$ cat src/rtl/mem_port_arb.sv
// mem_port_arb: single-outstanding memory port arbiter between fetch and load/store requesters.
// Define MEM_PORT_ARB_FAIR_EN for alternating grants on contention; default is fixed ls-over-if priority.
module mem_port_arb #(
  parameter int ADDR_W = 32,
  parameter int DATA_W = 32
) (
  input  logic                clk,
  input  logic                rst,
  input  logic                if_req,
  input  logic [ADDR_W-1:0]   if_addr,
  output logic                if_gnt,
  output logic                if_rvalid,
  input  logic                ls_req,
  input  logic                ls_we,
  input  logic [ADDR_W-1:0]   ls_addr,
  input  logic [DATA_W-1:0]   ls_wdata,
  input  logic [DATA_W/8-1:0] ls_be,
  output logic                ls_gnt,
  output logic                ls_rvalid,
  output logic [DATA_W-1:0]   rdata,
  output logic                mem_req,
  output logic                mem_we,
  output logic [ADDR_W-1:0]   mem_addr,
  output logic [DATA_W-1:0]   mem_wdata,
  output logic [DATA_W/8-1:0] mem_be,
  input  logic                mem_ready,
  input  logic [DATA_W-1:0]   mem_rdata
);
  localparam logic [1:0] IDLE    = 2'd0;
  localparam logic [1:0] IF_BUSY = 2'd1;
  localparam logic [1:0] LS_BUSY = 2'd2;
  logic [1:0] state;
  logic       idle;
  logic       ls_win;
  assign idle = (state == IDLE) && !rst;
`ifdef MEM_PORT_ARB_FAIR_EN
  logic last_if;
  always_ff @(posedge clk) begin
    if (rst) last_if <= 1'b1;
    else if (if_gnt || ls_gnt) last_if <= if_gnt;
  end
  // On contention, whoever was not granted last wins
  assign ls_win = ls_req && (!if_req || last_if);
`else
  assign ls_win = ls_req;
`endif
  assign ls_gnt  = idle && ls_win;
  assign if_gnt  = idle && if_req && !ls_win;
  assign mem_req = (state != IDLE);
  always_ff @(posedge clk) begin
    if (rst) begin
      state     <= IDLE;
      mem_we    <= 1'b0;
      mem_addr  <= '0;
      mem_wdata <= '0;
      mem_be    <= '0;
      rdata     <= '0;
      if_rvalid <= 1'b0;
      ls_rvalid <= 1'b0;
    end else begin
      if_rvalid <= 1'b0;
      ls_rvalid <= 1'b0;
      if (if_gnt) begin
        state     <= IF_BUSY;
        mem_we    <= 1'b0;
        mem_addr  <= if_addr;
        mem_wdata <= '0;
        mem_be    <= '1;
      end else if (ls_gnt) begin
        state     <= LS_BUSY;
        mem_we    <= ls_we;
        mem_addr  <= ls_addr;
        mem_wdata <= ls_wdata;
        mem_be    <= ls_be;
      end else if (state != IDLE && mem_ready) begin
        state     <= IDLE;
        if_rvalid <= (state == IF_BUSY);
        ls_rvalid <= (state == LS_BUSY);
        rdata     <= mem_we ? rdata : mem_rdata;
      end
    end
  end
endmodule

$ cat config.mk
export PLATFORM = ihp-sg13g2
export DESIGN_NAME = mem_port_arb
export DESIGN_NICKNAME = d
export VERILOG_FILES = /design/src/rtl/mem_port_arb.sv
export SDC_FILE = /design/constraint.sdc
export NUM_CORES = 1
export LEC_CHECK = 0
export ABC_AREA = 1
export BUFFER_PORTS_ARGS = -buffer_cell sg13g2_buf_2
export CAP_MARGIN = 30
export CORE_MARGIN = 20
export CORE_UTILIZATION = 53
export DETAILED_ROUTE_END_ITERATION = 6
export PLACE_DENSITY_LB_ADDON = 0.05
export SYNTH_ARGS = -nofsm -noshare
export SYNTH_HDL_FRONTEND = slang
export SYNTH_SLANG_ARGS = --single-unit
export TNS_END_PERCENT = 5
$ cat constraint.sdc
create_clock -name clk -period 1.6 [get_ports clk]
set_input_delay 0.48 -clock clk [delete_from_list [all_inputs] [get_ports clk]]
set_output_delay 0.48 -clock clk [all_outputs]
set_load 0.005 [all_outputs]
* After elaboration in Yosys (flattened, before gate mapping)
Cells that the tools add are included.
Storage, ports and cells: register bits after elaboration 105, input bits 138, output and inout bits 106, word-level logic and storage cells 37
Operators by class: equality and inequality tests 2, multiplexer cells 7, bitwise logic cells 4, reductions and logical operators 15
Operators with widths (number):
- 32-bit two-way mux | 2
- 4-bit two-way mux | 2
- 2-bit nonzero test | 3
- 1-bit logical AND | 5
- 2-bit two-way mux | 2
- 1-bit NOT | 4
- 4-bit AND reduction | 1
- 4-bit OR reduction | 1
- 3-bit nonzero test | 1
- 2-bit by 1-bit equality test with 1-bit output (second input constant) | 1
- 2-bit equality test (second input constant) | 1
- 1-bit zero test | 2
- 2-bit zero test | 1
- 2-bit OR reduction | 1
- 1-bit two-way mux | 1

* Logic depth before layout (Yosys ltp)
Gate-level depths: netlist (run 1).
depth after elaboration 6, depth in mapped cells 9, gate-level depth less buffers 7

* Worst setup path after synthesis (run 1)
Ideal clock, no wire load.
kind in2out, start point input port rst, end point output port ls_gnt, arrival 0.867 ns, required time 1.120 ns, slack 0.253 ns, cell stages on the path 7, buffers on the path 2, cell sequence inv_4 -> nand2_2 -> inv_2 -> nand2_1 -> buf_4 -> inv_8 -> buf_8
On the way: word-level cells in the longest chain between the ends 3
RTL lines:
- start, declared | RTL line 8 | input logic rst,
- 1-bit zero test | RTL line 35 | assign idle = (state == IDLE) && !rst;
- 1-bit logical AND | RTL line 35
- 1-bit logical AND | RTL line 47 | assign ls_gnt = idle && ls_win;
- end, declared | RTL line 18 | output logic ls_gnt,
Every way passes these cells.

* Worst setup path after layout (run 1)
start point register state[1], end point output port if_gnt
On the way: word-level cells in the longest chain between the ends 4
RTL lines:
- start, declared | RTL line 32 | logic [1:0] state;
- start signal, assigned | RTL line 52 | state <= IDLE;
- start signal, assigned | RTL line 64 | state <= IF_BUSY;
- start signal, assigned | RTL line 70 | state <= LS_BUSY;
- 2-bit zero test | RTL line 35
- 1-bit logical AND | RTL line 35
- 1-bit logical AND (2 in series) | RTL line 48 | assign if_gnt = idle && if_req && !ls_win;
- end, declared | RTL line 11 | output logic if_gnt,
Every way passes these cells.

==> reports/metrics.cfg, run 1 <==
[die]
die_w_um=172.5
num_tap_cells=0
die-area_mm2=0.02976
ios=244
coreArea_mm2=0.01696
start_util_pct=54.87
die_h_um=172.5
rows=34

[grt]
track_usage_pct=10.24
grt_pass1_vias=4969
grt_max_degree=17
antenna_found_initial=0
grt_pass1_wl_um=33740
overflow=0

[clocking]
clkLatencyLatePin_ns=0.34
cts_made_buffers=17
cts_root_buffer=buf_4
htree_levels=4
hold_buffers=0
cts.sinks=105
cts_tree=done
clkTransAtPathRegs_ns=0.04
clockBufferDepth=2

[finish]
final_cell_mix=buf_2, dfrbpq_1, tiehi
multi_input_area_mm2=0.002994
syn2layout_area_growth_pct=34.74
drive_gt1_share_pct=28.62
seq_area_mm2=0.005144
n_fill_cell=807
antenna_cells=0
mostFrequentLayoutCell=buf_2
final_util_pct=73.93
layout.nets=1108

[power]
p_seq_share_pct=64.9
swShare_pct=17.85
pwr-share-clk_pct=24.2
ir_drop_mv=11.70
combPwrFrac_pct=11.0
p_switching_mw=1.049
p_int_mw=4.830
leakage_nw=348.2
power_per_cell_area_mw_per_mm2=468.8

[critical_path]
path_cells=nor2_2, nand2_2, inv_2, nand3_1, inv_1, buf_2
endpoint_kind=output port
slowest_delay_ns=0.20
crit_type=flop to output port
required_ns=1.12
worst_setup_path_start_kind=flop
path_buf_inv=3
cp_num_cells=6
cp_data_arrival_time_ns=0.99
crit_family=simple AND/OR/NAND/NOR gates
slowest_stage=dfrbpq_1
reg2reg_depth=8
crit_fanout=4

[synthesis]
synth_xor_area_share_pct=0
ys.flop_type=dfrbpq_1
synth_mux_area_share_pct=0
syn_area_mm2=0.009308
synthDistinctLibCells=23
synth_compound_area_share_pct=16.53
yosys_warnings=1
synth_cells=579
syn_avg_cell_area_um2=16.08
ys_ff_latch=105
synth_comb_area_leader=compound AO/OA/AOI/OAI gates
synth-seq-area-share_pct=55.26
yosys.area_share.simple_pct=15.59

[sta]
grt_setup_unrepaired=no
setup_viol=0
final-hold-violation-count=0
fanout_violations=1
min_period_ns=1.466
relSlewSlack_pct=86.32
tightest_slew_ns=0.3430
hold_slack_ns=0.2878
post-route-period-util_pct=91.64
fmax_ghz=0.6820
finClkSkew_ns=0.01258
finalMaxSlewViolations=0

[placement]
io_buffers=243
place_congestion=0.5928
dp_hpwl_um=19420

[min_path]
hold_class=flop to flop
hold_depth=2

[detailed_routing]
ant_nets=0
wirelength_um=23040
drtIter0Drc=213
drc_errors=0
firstDrtPassIters=4
wl_per_cell_um=23.63
drt-vias-per-instance=4.936
num_vias=4813

[flow_run]
cap_violations=0

[status]
violations=max-fanout violations
status=finished, violations left

## Yosys cell counts (2+ instances only)
cell type  count  area, um2
buf_4         10      145.2
buf_1         10      72.58
buf_2          8      72.58
nand3_1        2      18.14
nor2_1         5      36.29
dfrbpq_1     105       5144
inv_2          3      21.77
nand4_1        2      21.77
inv_1         74      402.8
a21oi_1      100      907.2
nand2_1      100      725.8
nor3_1        35      317.5
buf_8         16      377.4
nor2b_1       32      290.3
o21ai_1       68      616.9
nand2_2        2      21.77
## routing by layer
metal,wire (um),vias to the layer above,global-route usage (%)
Metal2,12430,2107,25.88
Metal5,0,-,0
Metal3,10190,81,16.17
Metal1,-,2625,-
Metal4,431,0,0
## power by group through the flow
stage | registers (mW) | clock network (mW) | logic, mW
5_1_grt | 3.82 | 1.54 | 0.715
2_1_floorplan | 3.85 | 0 | 0.351
6_report | 3.81 | 1.42 | 0.644
3_3_place_gp | 3.85 | 0 | 0.618
3_5_place_dp | 3.85 | 0 | 0.638
4_1_cts | 3.81 | 1.45 | 0.641
## area by class of cell
| cell class | count | share of cell area [%] |
|---|---|---|
| clock inverter | 7 | 0.3038 |
| tie | 105 | 6.076 |
| sequential | 105 | 41.02 |
| multi-input combinational | 349 | 23.87 |
| clock buffer | 17 | 3.125 |
| timing repair buffer | 313 | 21.99 |
| inverter | 79 | 3.617 |
## worst min-delay path: stages (launching register included)
cell      delay, ns
dfrbpq_1       0.18
inv_1          0.03
a21oi_1        0.05
## stage by stage
stage / std cells / area (um2) / setup slack (ns) / TNS (ns) / total power, mW
after floorplan: 683 / 10060 / 0.2532 / 0 / 4.198
after global placement: 950 / 12100 / 0.1283 / 0 / 4.466
after detailed placement: 951 / 12110 / -0.06794 / -0.5098 / 4.492
after CTS: 975 / 12540 / 0.06285 / 0 / 5.911
after global routing: 975 / 12540 / 0.03314 / 0 / 6.074
final: 975 / 12540 / 0.1338 / 0 / 5.879
## sequential cells by signal, indices dropped and copies added, names as in the netlist
register,cells
mem_wdata,32
state,2
mem_addr,32
mem_we,1
rdata,32
ls_rvalid,1
mem_be,4
if_rvalid,1
## what timing repair did
| item | CTS | global route |
|---|---|---|
| setup buffers | 0 | 0 |
| endpoints found under the setup margin | 0 | 1 |
| gates resized for setup | 0 | 1 |
## cells by family after synthesis
| group | count (synthesis) |
|---|---|
| AND/OR/NAND/NOR | 180 |
| AO/OA/AOI/OAI | 169 |
| buffers and inverters | 124 |
| flip-flops | 105 |
| other | 1 |
## path summary, 6_finish.rpt
| path | start | to | slack, ns |
|---|---|---|---|
| worst min register to register | rdata[17]$_SDFFE_PP0P_ | rdata[17]$_SDFFE_PP0P_ | 0.29 |
| worst max register to register | state[1]$_SDFFE_PP0P_ | mem_addr[9]$_SDFFE_PP0P_ | 0.23 |
| worst min-delay path | rdata[17]$_SDFFE_PP0P_ | rdata[17]$_SDFFE_PP0P_ | 0.29 |
| worst max-delay path | state[1]$_SDFFE_PP0P_ | if_gnt | 0.13 |
Power figures use the tool's default switching activity.
==> run 2, diff against run 1 <==
--- a/constraint.sdc
+++ b/constraint.sdc
@@ -3,2 +3,2 @@
 set_output_delay 0.48 -clock clk [all_outputs]
-set_load 0.005 [all_outputs]
+set_load 0.05 [all_outputs]
==> run 2 against run 1 <==
  * Via count is 1.1% lower
  * Non-clock buffer count is 3 lower
  * Combinational power is 44% higher
  * Register-to-register slack better by 0.14 ns
  * First-iteration DRC count is 16% higher
  * Fmax is 2.2% lower
  * Clock power hardly changed
  * Utilization is 0.18 points higher
  * The flow still finishes with violations (max-fanout violations)
==> reports/metrics.cfg, run 2 (same netlist as run 1, synthesis figures left out) <==
[status]
status=finished, violations left
violations=max-fanout violations

[grt]
antenna_found_initial=0
grt_max_degree=17
track_usage_pct=10.11
grt_pass1_vias=5002
overflow=0
grt_pass1_wl_um=33360

[finish]
layout.nets=1105
n_fill_cell=818
antenna_cells=0
drive_gt1_share_pct=29.73
mostFrequentLayoutCell=buf_2
multi_input_area_mm2=0.002994
final_cell_mix=buf_2, dfrbpq_1, tiehi
seq_area_mm2=0.005144
fin_cells=972
syn2layout_area_growth_pct=35.07
top_regs=mem_addr: 32 flops, mem_wdata: 32 flops, rdata: 32 flops

[power]
p_seq_share_pct=62.2
power_per_cell_area_mw_per_mm2=488.0
total_power_mw=6.135
swShare_pct=21.10
ir_drop_mv=14.71
pwr-share-clk_pct=22.7
combPwrFrac_pct=15.1
p_switching_mw=1.294
leakage_nw=344.8
p_int_mw=4.840

[detailed_routing]
ant_nets=0
num_vias=4758
wirelength_um=22700
firstDrtPassIters=4
drtIter0Drc=248
wl_per_cell_um=23.35
drt-vias-per-instance=4.895
drc_errors=0

[critical_path]
slowest_delay_ns=0.20
worst_setup_path_start_kind=flop
slowest_stage=dfrbpq_1
crit_fanout=4
endpoint_kind=output port
required_ns=1.12
path_cells=nor2_2, nand2_2, inv_2, nand3_1, inv_1, buf_4
cp_data_arrival_time_ns=1.02
crit_type=flop to output port

[die]
ios=244
die_w_um=172.5
die_h_um=172.5
num_tap_cells=0
start_util_pct=54.87
rows=34
die-area_mm2=0.02976
coreArea_mm2=0.01696

[clocking]
cts_root_buffer=buf_4
clockBufferDepth=2
cts.sinks=105
htree_levels=4
clkLatencyLatePin_ns=0.33
hold_buffers=0
cts_made_buffers=17
cts_tree=done
clkTransAtPathRegs_ns=0.04

[placement]
dpl.cell_count=947
place_congestion=0.5971
io_buffers=243
dp_hpwl_um=19270

[sta]
grt_setup_unrepaired=no
tightest_slew_ns=0.3084
fanout_violations=1
setup_viol=0
fmax_ghz=0.6670
min_period_ns=1.499
setup_tns_ns=0
finClkSkew_ns=0.006337
finalMaxSlewViolations=0
hold_slack_ns=0.2851
relSlewSlack_pct=87.70
final-hold-violation-count=0
post-route-period-util_pct=93.70

[min_path]
hold_class=flop to flop

[flow_run]
cap_violations=0

-- run 2: power groups by stage --
stage	Combinational, mW	Clock (mW)	Sequential (mW)
final	0.925	1.39	3.82
after global routing	0.996	1.52	3.82
after CTS	0.920	1.43	3.81
after detailed placement	0.917	0	3.85
after global placement	0.897	0	3.85
after floorplan	0.359	0	4.11
-- run 2: cell type report --
| cell class | count | share of cell area, % |
|---|---|---|
| Clock buffer | 17 | 3.117 |
| Sequential cell | 105 | 40.91 |
| Tie cell | 105 | 6.061 |
| Timing Repair Buffer | 310 | 22.18 |
| Multi-Input combinational cell | 349 | 23.81 |
| Clock inverter | 7 | 0.3031 |
| Inverter | 79 | 3.608 |
-- run 2: final timing paths --
check / start / to / slack (ns) / cells past startpoint
worst max register to register: state[1]$_SDFFE_PP0P_ / mem_addr[1]$_SDFFE_PP0P_ / 0.37 / 7
worst min-delay path: rdata[30]$_SDFFE_PP0P_ / rdata[30]$_SDFFE_PP0P_ / 0.29 / 2
worst min register to register: rdata[30]$_SDFFE_PP0P_ / rdata[30]$_SDFFE_PP0P_ / 0.29 / 2
worst max-delay path: state[1]$_SDFFE_PP0P_ / if_gnt / 0.10 / 6
-- run 2: per-layer routing --
metal | wire, um | vias up | share of wire (%) | track usage (%)
Metal2 | 12270 | 2074 | 54 | 25.51
Metal4 | 378 | 2 | 1.7 | 0.1239
Metal5 | 12 | - | 0.053 | 0
Metal3 | 10040 | 64 | 44 | 15.88
Metal1 | - | 2618 | - | -
-- run 2: metrics by stage --
step / area, um2 / worst slack, ns / utilization, %
floorplan: 10060 / 0.1608 / -
global placement: 12130 / 0.07260 / 71.48
detailed placement: 12130 / 0.04734 / 71.48
CTS: 12560 / 0.01304 / 74.03
global route: 12570 / 0.0003000 / 74.11
finish: 12570 / 0.1007 / 74.11
-- run 2: critical path, delay by kind of cell (launching register included) --
kind,cells,cell delay [ns]
buffers and inverters,3,0.25
flip-flops,1,0.20
AND/OR/NAND/NOR,3,0.24
-- run 2: repair_timing --
item / CTS / global route
endpoints found under the setup margin: 1 / 2
gates resized for setup: 1 / 1
setup buffers: 0 / 1
pin swaps: 0 / 1
==> run 3, diff against run 2 <==
- REMOVE_ABC_BUFFERS: unset -> 1
==> run 3 against run 2 <==
  * The run still ends with max-fanout violations unresolved
  * Sequential power about the same
  * Combinational power down 1%
  * Die area unchanged
  * Power hardly changed
  * Non-clock buffer count up 5
  * Setup slack worse by 0.0086 ns
  * Critical path depth is the same
  * Largest power group unchanged
==> reports/metrics.cfg, run 3 (same netlist as run 1, synthesis figures left out) <==
[status]
status=finished, violations left
violations=max-fanout violations

[detailed_routing]
wirelength_um=22690
drtIter0Drc=236
wl_per_cell_um=23.23
firstDrtPassIters=4
ant_nets=0
drc_errors=0
drt-vias-per-instance=4.900
num_vias=4787

[clocking]
cts.sinks=105
htree_levels=4
cts_root_buffer=buf_4
cts_tree=done
clkTransAtPathRegs_ns=0.04
cts_made_buffers=17
hold_buffers=0
clockBufferDepth=2
clkLatencyLatePin_ns=0.34

[placement]
dpl.cell_count=951
place_congestion=0.5983
io_buffers=243
dp_hpwl_um=19190

[finish]
mostFrequentLayoutCell=buf_2
n_fill_cell=849
final_cell_mix=buf_2, tiehi, dfrbpq_1
syn2layout_area_growth_pct=34.87
top_regs=mem_addr: 32 flops, mem_wdata: 32 flops, rdata: 32 flops
final_util_pct=74.00
antenna_cells=0
fin_cells=977
layout.nets=1110
drive_gt1_share_pct=28.25

[sta]
finClkSkew_ns=0.007921
setup_viol=0
finalMaxSlewViolations=0
fanout_violations=1
relSlewSlack_pct=92.36
final-hold-violation-count=0
fmax_ghz=0.6632
hold_slack_ns=0.2876
tightest_slew_ns=0.1916
grt_setup_unrepaired=no
post-route-period-util_pct=94.25
min_period_ns=1.508

[critical_path]
cp_data_arrival_time_ns=1.03
endpoint_kind=output port
r2r_end=mem_addr[28]$_SDFFE_PP0P_
crit_fanout=4
crit_type=flop to output port
r2r-start=state[1]$_SDFFE_PP0P_
required_ns=1.12
worst_setup_path_start_kind=flop
rrSetupSlack_ns=0.38
reg2reg_depth=9

[die]
start_util_pct=54.87
die-area_mm2=0.02976
die_h_um=172.5
num_tap_cells=0
die_w_um=172.5
rows=34
ios=244
coreArea_mm2=0.01696

[grt]
antenna_found_initial=0
grt_max_degree=17
overflow=0
grt_pass1_vias=4842
track_usage_pct=10.06
grt_pass1_wl_um=32790

[power]
leakage_nw=338.5
ir_drop_mv=9.980
power_per_cell_area_mw_per_mm2=488.6

[min_path]
hp-start=rdata[19]$_SDFFE_PP0P_
hold_class=flop to flop
hold_end=rdata[19]$_SDFFE_PP0P_
hold_depth=2

[flow_run]
cap_violations=0

[run 3: cell count changes in the layout (fill, tap and decap cells not counted), sizes merged]
cell  delta
buf      +5
[run 3: power breakdown]
group	switching, mW	total [mW]	internal, mW
clock	0.635	1.40	0.768
combinational	0.607	0.916	0.308
sequential	0.0558	3.81	3.76
total	1.30	6.13	4.84
[run 3: how the worst max path moves through the flow]
stage	depth (start not counted)	end	start
after floorplan	5	if_gnt	rst
after global placement	8	ls_gnt	rst
after detailed placement	10	mem_addr[15]$_SDFFE_PP0P_	rst
after CTS	7	ls_gnt	state[1]$_SDFFE_PP0P_
after global routing	6	if_gnt	state[1]$_SDFFE_PP0P_
final	6	if_gnt	state[1]$_SDFFE_PP0P_
[run 3: layer usage]
metal   wire length (um)  up-vias  global-route usage [%]
Metal4               501        2                       0
Metal1                 -     2624                       -
Metal5                 8        -                       0
Metal2             12710     2070                   26.91
Metal3              9468       91                   14.74
[run 3: timing repair]
| item | CTS | global route |
|---|---|---|
| gates cloned | 0 | 0 |
| endpoints found under the setup margin | 1 | 2 |
| pin swaps | 0 | 1 |
| setup buffers | 0 | 2 |
| hold endpoints to repair | 0 | 0 |
| resized for setup | 1 | 3 |
[run 3: critical path, cell delays in order (launching register included)]
cell and delay, ns:
dfrbpq_2 0.20, nor2_2 0.09, nand2_2 0.08, inv_2 0.04, nand3_1 0.09, inv_1 0.06, buf_4 0.14
[run 3: metrics by stage]
stage | setup slack, ns | power (mW) | setup TNS, ns | area, um2
final | 0.09208 | 6.134 | 0 | 12550
after global routing | 0.002466 | 6.335 | 0 | 12550
after CTS | 0.01225 | 6.156 | 0 | 12520
after detailed placement | 0.04955 | 4.761 | 0 | 12090
after global placement | 0.09053 | 4.736 | 0 | 12090
after floorplan | -0.8054 | 4.378 | -38.51 | 9350
[run 3: area by class of cell]
class / count / area (um2) / share of cell area [%]
inverters: 79 / 453.6 / 3.613
multi-input cells: 349 / 2990 / 23.82
flip-flops and latches: 105 / 5146 / 40.99
tie cells: 105 / 762.0 / 6.070
clock buffers: 17 / 391.9 / 3.122
clock inverters: 7 / 38.10 / 0.3035
repair buffers: 315 / 2772 / 22.08
